**src/rtl/pwm_multi_channel.sv**
```systemverilog
`default_nettype none
// +--------------------------------------------------------------------------+
// | pwm_multi_channel: shared-counter PWM, double-buffered duty, edge/centre |
// | Revision: 1.0                                                            |
// +--------------------------------------------------------------------------+
module pwm_multi_channel #(
  parameter int CHANNELS = 4,
  parameter int WIDTH    = 4,
  parameter int PRESCALE = 1,
  localparam int SELW    = (CHANNELS > 1) ? $clog2(CHANNELS) : 1
) (
  input  logic                clk_3125KHz,
  input  logic                reset,
  input  logic [WIDTH:0]      duty_in,
  input  logic [SELW-1:0]     duty_sel,
  input  logic                duty_wr,
  input  logic [CHANNELS-1:0] enable,
  input  logic                center_mode,
  output logic                period_clk,
  output logic                period_start,
  output logic [CHANNELS-1:0] pwm_out
);

  logic             tick;
  logic [WIDTH:0]   cnt;
  logic             active_mode;
  logic [WIDTH:0]   term;
  logic [WIDTH:0]   half;
  logic             load;
  logic             wr_ok;
  logic [WIDTH-1:0] f;
  logic [WIDTH:0]   shadow      [CHANNELS];
  logic [WIDTH:0]   active_duty [CHANNELS];

  generate
    if (PRESCALE == 1) begin : g_no_prescale
      assign tick = 1'b1;
    end else begin : g_prescale
      localparam int PW = $clog2(PRESCALE);
      logic [PW-1:0] pre;
      assign tick = (pre == PW'(PRESCALE - 1));
      always_ff @(posedge clk_3125KHz or posedge reset) begin
        if (reset)     pre <= '0;
        else if (tick) pre <= '0;
        else           pre <= pre + 1'b1;
      end
    end
  endgenerate

  // Terminal count follows the mode of the running period, not the input.
  assign term  = active_mode ? {(WIDTH+1){1'b1}} : {1'b0, {WIDTH{1'b1}}};
  assign half  = (term >> 1) + 1'b1;
  assign load  = tick && (cnt == term);
  assign wr_ok = duty_wr && (32'(duty_sel) < CHANNELS);
  assign f     = (active_mode && cnt[WIDTH]) ? ~cnt[WIDTH-1:0] : cnt[WIDTH-1:0];

  always_ff @(posedge clk_3125KHz or posedge reset) begin
    if (reset) begin
      cnt         <= '0;
      active_mode <= 1'b0;
    end else begin
      if (tick) cnt <= load ? '0 : cnt + 1'b1;
      if (load) active_mode <= center_mode;
    end
  end

  // A write landing on the load edge bypasses the shadow straight into use.
  always_ff @(posedge clk_3125KHz or posedge reset) begin
    if (reset) begin
      for (int i = 0; i < CHANNELS; i++) begin
        shadow[i]      <= '0;
        active_duty[i] <= '0;
      end
    end else begin
      if (wr_ok) shadow[duty_sel] <= duty_in;
      if (load) begin
        for (int i = 0; i < CHANNELS; i++) begin
          active_duty[i] <= (wr_ok && (duty_sel == SELW'(i))) ? duty_in : shadow[i];
        end
      end
    end
  end

  always_ff @(posedge clk_3125KHz or posedge reset) begin
    if (reset) begin
      pwm_out      <= '0;
      period_clk   <= 1'b0;
      period_start <= 1'b0;
    end else begin
      for (int i = 0; i < CHANNELS; i++) begin
        pwm_out[i] <= enable[i] && ({1'b0, f} < active_duty[i]);
      end
      period_clk   <= (cnt < half);
      period_start <= load;
    end
  end

endmodule
`default_nettype wire

```
**config.mk**
```make
export PLATFORM = ihp-sg13g2
export DESIGN_NAME = pwm_multi_channel
export DESIGN_NICKNAME = d
export VERILOG_FILES = /design/src/rtl/pwm_multi_channel.sv
export SDC_FILE = /design/constraint.sdc
export NUM_CORES = 1
export LEC_CHECK = 0
export ABC_CLOCK_PERIOD_IN_PS = 1700
export BUFFER_PORTS_ARGS = -buffer_cell sg13g2_buf_2
export CELL_PAD_IN_SITES_DETAIL_PLACEMENT = 1
export CELL_PAD_IN_SITES_GLOBAL_PLACEMENT = 2
export CORE_MARGIN = 22
export CORE_UTILIZATION = 42
export CTS_CLUSTER_DIAMETER = 100
export CTS_CLUSTER_SIZE = 7
export DETAILED_ROUTE_END_ITERATION = 6
export GPL_TIMING_DRIVEN = 1
export PLACE_DENSITY = 0.78
export SYNTH_ARGS = -nofsm -noshare
export SYNTH_HDL_FRONTEND = slang
export SYNTH_SLANG_ARGS = --single-unit
export TNS_END_PERCENT = 5
```
**constraint.sdc**
```tcl
create_clock -name clk_3125KHz -period 1.7 [get_ports clk_3125KHz]
set_input_delay 0.34 -clock clk_3125KHz [delete_from_list [all_inputs] [get_ports clk_3125KHz]]
set_output_delay 0.34 -clock clk_3125KHz [all_outputs]
set_load 0.03 [all_outputs]
```
-- After elaboration in Yosys (flattened, before gate mapping)
Index checks and enable logic that the tools add are counted.
- add/sub/neg operators: 2
- multipliers: 0
- divide/modulo/power cells: 0
- magnitude comparators: 7
- equal/unequal tests: 4
- shifts and indexed selects: 0
- mux-type cells: 10
- bitwise gates (word level): 2
- reduce and logical (&&, ||, !) cells: 11
- operator list (operator ; number):
    $mux 5 ; 7
    $bwmux 20 ; 1
    $lt 4x5->1 ; 4
    $demux 5 s2 ; 1
    $logic_and 1x1->1 ; 10
    $add 4x1->5 const B ; 1
    $add 5x1->5 const B ; 1
    $eq 5x5->1 ; 1
    $lt 5x5->1 ; 1
    $eq 2x2->1 const B ; 2
    $mux 4 ; 1
    $not 4->4 ; 1
    $ge 3x3->1 const B ; 1
    $lt 3x1->1 const B ; 1
    $not 2->3 ; 1
    $eq 2x1->1 const B ; 1
    $logic_not 2->1 ; 1
- register bits after elaboration: 52
- latch bits: 0
- memory bits (writable): 0
- memory bits (read-only): 0
- input port bits: 15
- output and inout bits: 6
- word-level logic and storage cells: 49
- memories: 0

-- Longest topological paths before layout
- depth in word-level cells: 6
- gate-level depth with buffers: 8
- mapped depth without buffers: 5

-- Worst setup path before layout
OpenSTA, ideal clock, no wires.
- kind: register to register
- from: reg cnt[1]
- to: reg active_duty[4] (netlist bit)
- setup time: 122 ps
- arrival time: 881 ps
- data required time: 1578 ps
- path slack: 697 ps
- cell stages (with the launch flop): 8
- path buffers: 3
- clock period less this slack: 1003 ps
- cells stage by stage: dfrbpq_1 > buf_8 > nand3_1 > or2_1 > a21oi_2 > buf_8 > buf_16 > mux2_1
- word-level cells in the longest chain between the ends: 1
- RTL lines (what ; line ; source):
    start, declared ; 25 ; logic [WIDTH:0] cnt;
    start signal, assigned ; 62 ; if (tick) cnt <= load ? '0 : cnt + 1'b1;
    $eq 5x5->1 ; 53 ; assign load = tick && (cnt == term);
    end signal, assigned by index ; 78 ; active_duty[i] <= (wr_ok && (duty_sel == SELW'(i))) ? duty_in : shadow[i];
    end, declared ; 33 ; logic [WIDTH:0] active_duty [CHANNELS];
Every way passes these cells.
A chain may end at the register's enable or synchronous reset.

-- Worst setup path after layout
- from: reg cnt[3]
- to: reg active_duty[3] (netlist bit)
The elaborated chain is that of the path after synthesis.

==> impl_metrics.csv <==
group,metric,value,unit
clocking,clockRootBuffer,"buf_4",
sta,rsz0062_at_grt,"false",
setup_path,worstPathMaxFanout,8,
yosys,ys_ff_latch,52,
layout,syn2layout_area_growth,7.01,%
layout,final_cell_mix,"dfrbpq_1, inv_1, mux2_1, buf_2, o21ai_1",
yosys,ys_types,22,
sta,slew_violations,0,
floorplan,rows,26,
clocking,ctsResizeCount,0,
clocking,clock_latency,0.23,ns
sta,period_needed,1.31,ns
pwr,power_density,573,mW/mm²
floorplan,pin_count,21,
yosys,yosysWarnings,1,
layout,stdcell_count,255,
sta,fin_skew,0.00518,ns
route,via_count,1690,
sta,report.final.hold_viol_count,0,
global_route,grt_pass1_vias,1865,
setup_path,start_kind,"register",
layout,fin_util,46.8,%
global_route,antenna_found_initial,0,
outcome,status,"finished, final reports clean",
pwr,pwr-share-clk,17.4,%
placed_design,hpwl,5850,µm
route,vias_per_cell,6.63,
pwr,peakVddDrop,0.00488,V
yosys,yosys.area.top_type_share,58.2,%
setup_path,cp.arrival,1.42,ns
yosys,syn-cell-area,0.00438,mm²
sta,final-setup-viol-count,0,
floorplan,core,0.0100,mm²
setup_path,required,1.80,ns
layout,drive_gt1_share,14.1,%
yosys,synth_area_leader_cell,"dfrbpq_1",
route,drt_iter0_markers,117,
yosys,ys_seq_area_share,58.2,%
global_route,grt_pass1_wl,12100,µm
route,drt_first_pass_iters,4,
pwr,comb_power_share,10.3,%
global_route,grt_overflow,0,
placed_design,globalplace.congestion,0.492,
sta,drv_fanout,0,
pwr,p_int,2.21,mW
pwr,p_total,2.68,mW
placed_design,dp.cells,242,
layout,final_common_cell,"dfrbpq_1",
clocking,cts_hold_buf,0,
route,drc,0,
clocking,clock-sinks,52,
route,final_antenna_net_count,0,
flow_run,maxCapViolations,0,
setup_path,critPathKind,"register to register",
clocking,h-tree-depth,3,
sta,fmax,761,MHz
layout,nets,268,
sta,max_slew_margin,85.4,%
floorplan,initial_core_util,43.8,%
yosys,post_synth.cell_area_avg,20.6,µm²
clocking,cts_tree,"built",
floorplan,chipWidth,146,µm
yosys,synthesis.nets,227,
global_route,grt_use_total,5.08,%
yosys,synth_area_leaders,"dfrbpq_1, mux2_1, o21ai_1",
placed_design,placed_area,0.00453,mm²
pwr,power_leakage,331,nW
sta,fin_crit_sh,77.3,%
placed_design,portBuffers,20,
clocking,cts_made_buffers,9,
route,wl_per_cell,29.7,µm
pwr,p_seq_share,72.3,%
hold_path,hold_class,"primary input to register",
clocking,clk_pin_slew,0.05,ns
pwr,p_switching,472,µW
route,wl,7560,µm
global_route,grt_start_max_net_pins,9,
floorplan,die_h,146,µm
yosys,postSynthCellCount,212,
sta,setup_tns,0,ns
sta,worst_slew_pin_slew,0.367,ns
layout,antenna_cells,0,
clocking,post-cts-setup-buffer-count,0,
setup_path,end_kind,"register",
floorplan,die-area,0.0213,mm²
pwr,swShare,17.6,%
layout,finish.instance_area,0.00468,mm²
clocking,cts_max_path_buffers,2,
floorplan,n_tap_cell,0,
## cell families (layout without fill, tap and decap cells)
kind of cell              count (synthesis)  count (layout)  share of synthesized area, %
muxes                                    28              28                          11.6
and+or+nand+nor                          27              27                          5.22
buffers and inverters                    37              80                          7.67
xor gates and xnor gates                  4               4                          1.33
AOI/OAI and AO/OA                        64              64                          16.0
DFF                                      52              52                          58.2
## final cells by class
cell class,count,area (µm²)
inverter,24,131
sequential,52,2550
multi-input combinational,123,1490
fill,663,5320
timing repair buffer,43,359
clock inverter,4,21.8
clock buffer,9,131
## cell usage after synthesis (all sizes together)
library cell  count
a221oi           12
dfrbpq           52
nand2            15
a22oi             8
nor3              3
or2               2
xor2              1
xnor2             3
mux2             28
inv              24
nand3             3
o21ai            21
a21o              9
nor2              4
a21oi            14
buf              13
## sequential cells by signal (all words and copies together) (netlist names)
register and flops:
active_duty 20, active_mode 1, cnt 5, period_clk 1, period_start 1, pwm_out 4, shadow 20
## per-layer routing
| metal | vias to the layer above | global-route usage (%) | wire (µm) |
|---|---|---|---|
| Metal1 | 874 | - | - |
| Metal4 | 0 | 0.108 | 54 |
| Metal5 | - | 0 | 0 |
| Metal2 | 808 | 12.3 | 3980 |
| Metal3 | 8 | 8.35 | 3530 |
## worst max-delay path: stages (launching register included)
cell	delay (ns)
dfrbpq_1	0.27
inv_1	0.15
or2_1	0.17
a21oi_2	0.16
buf_2	0.17
buf_1	0.14
nand2_1	0.08
o21ai_1	0.04
## stage by stage
step	setup WS, ns	hold WS (ns)
2_1_floorplan	0.242	0.280
3_3_place_gp	0.456	0.302
3_5_place_dp	0.417	0.302
4_1_cts	0.398	0.239
5_1_grt	0.261	0.233
6_report	0.386	0.251
## final timing paths
check                            startpoint  depth (start not counted)                           to  slack [ns]
setup / recovery           cnt[3]$_DFF_PP0_                          7   active_duty[3]$_DFFE_PP0P_        0.39
hold / removal                    enable[1]                          3         pwm_out[1]$_DFF_PP0_        0.25
setup reg to reg           cnt[3]$_DFF_PP0_                          7   active_duty[3]$_DFFE_PP0P_        0.39
hold reg to reg            cnt[4]$_DFF_PP0_                          1         period_clk$_DFF_PP0_        0.31
max in group asynchronous             reset                          4  active_duty[14]$_DFFE_PP0P_        0.85
min in group asynchronous             reset                          2   active_duty[6]$_DFFE_PP0P_        0.47
## power groups by stage
stage	registers (mW)	logic, mW	clock network (mW)
5_1_grt	1.95	0.308	0.518
3_3_place_gp	1.96	0.273	0
4_1_cts	1.94	0.280	0.479
6_report	1.94	0.276	0.467
3_5_place_dp	1.96	0.275	0
2_1_floorplan	1.95	0.185	0
Power figures use the tool's default switching activity.
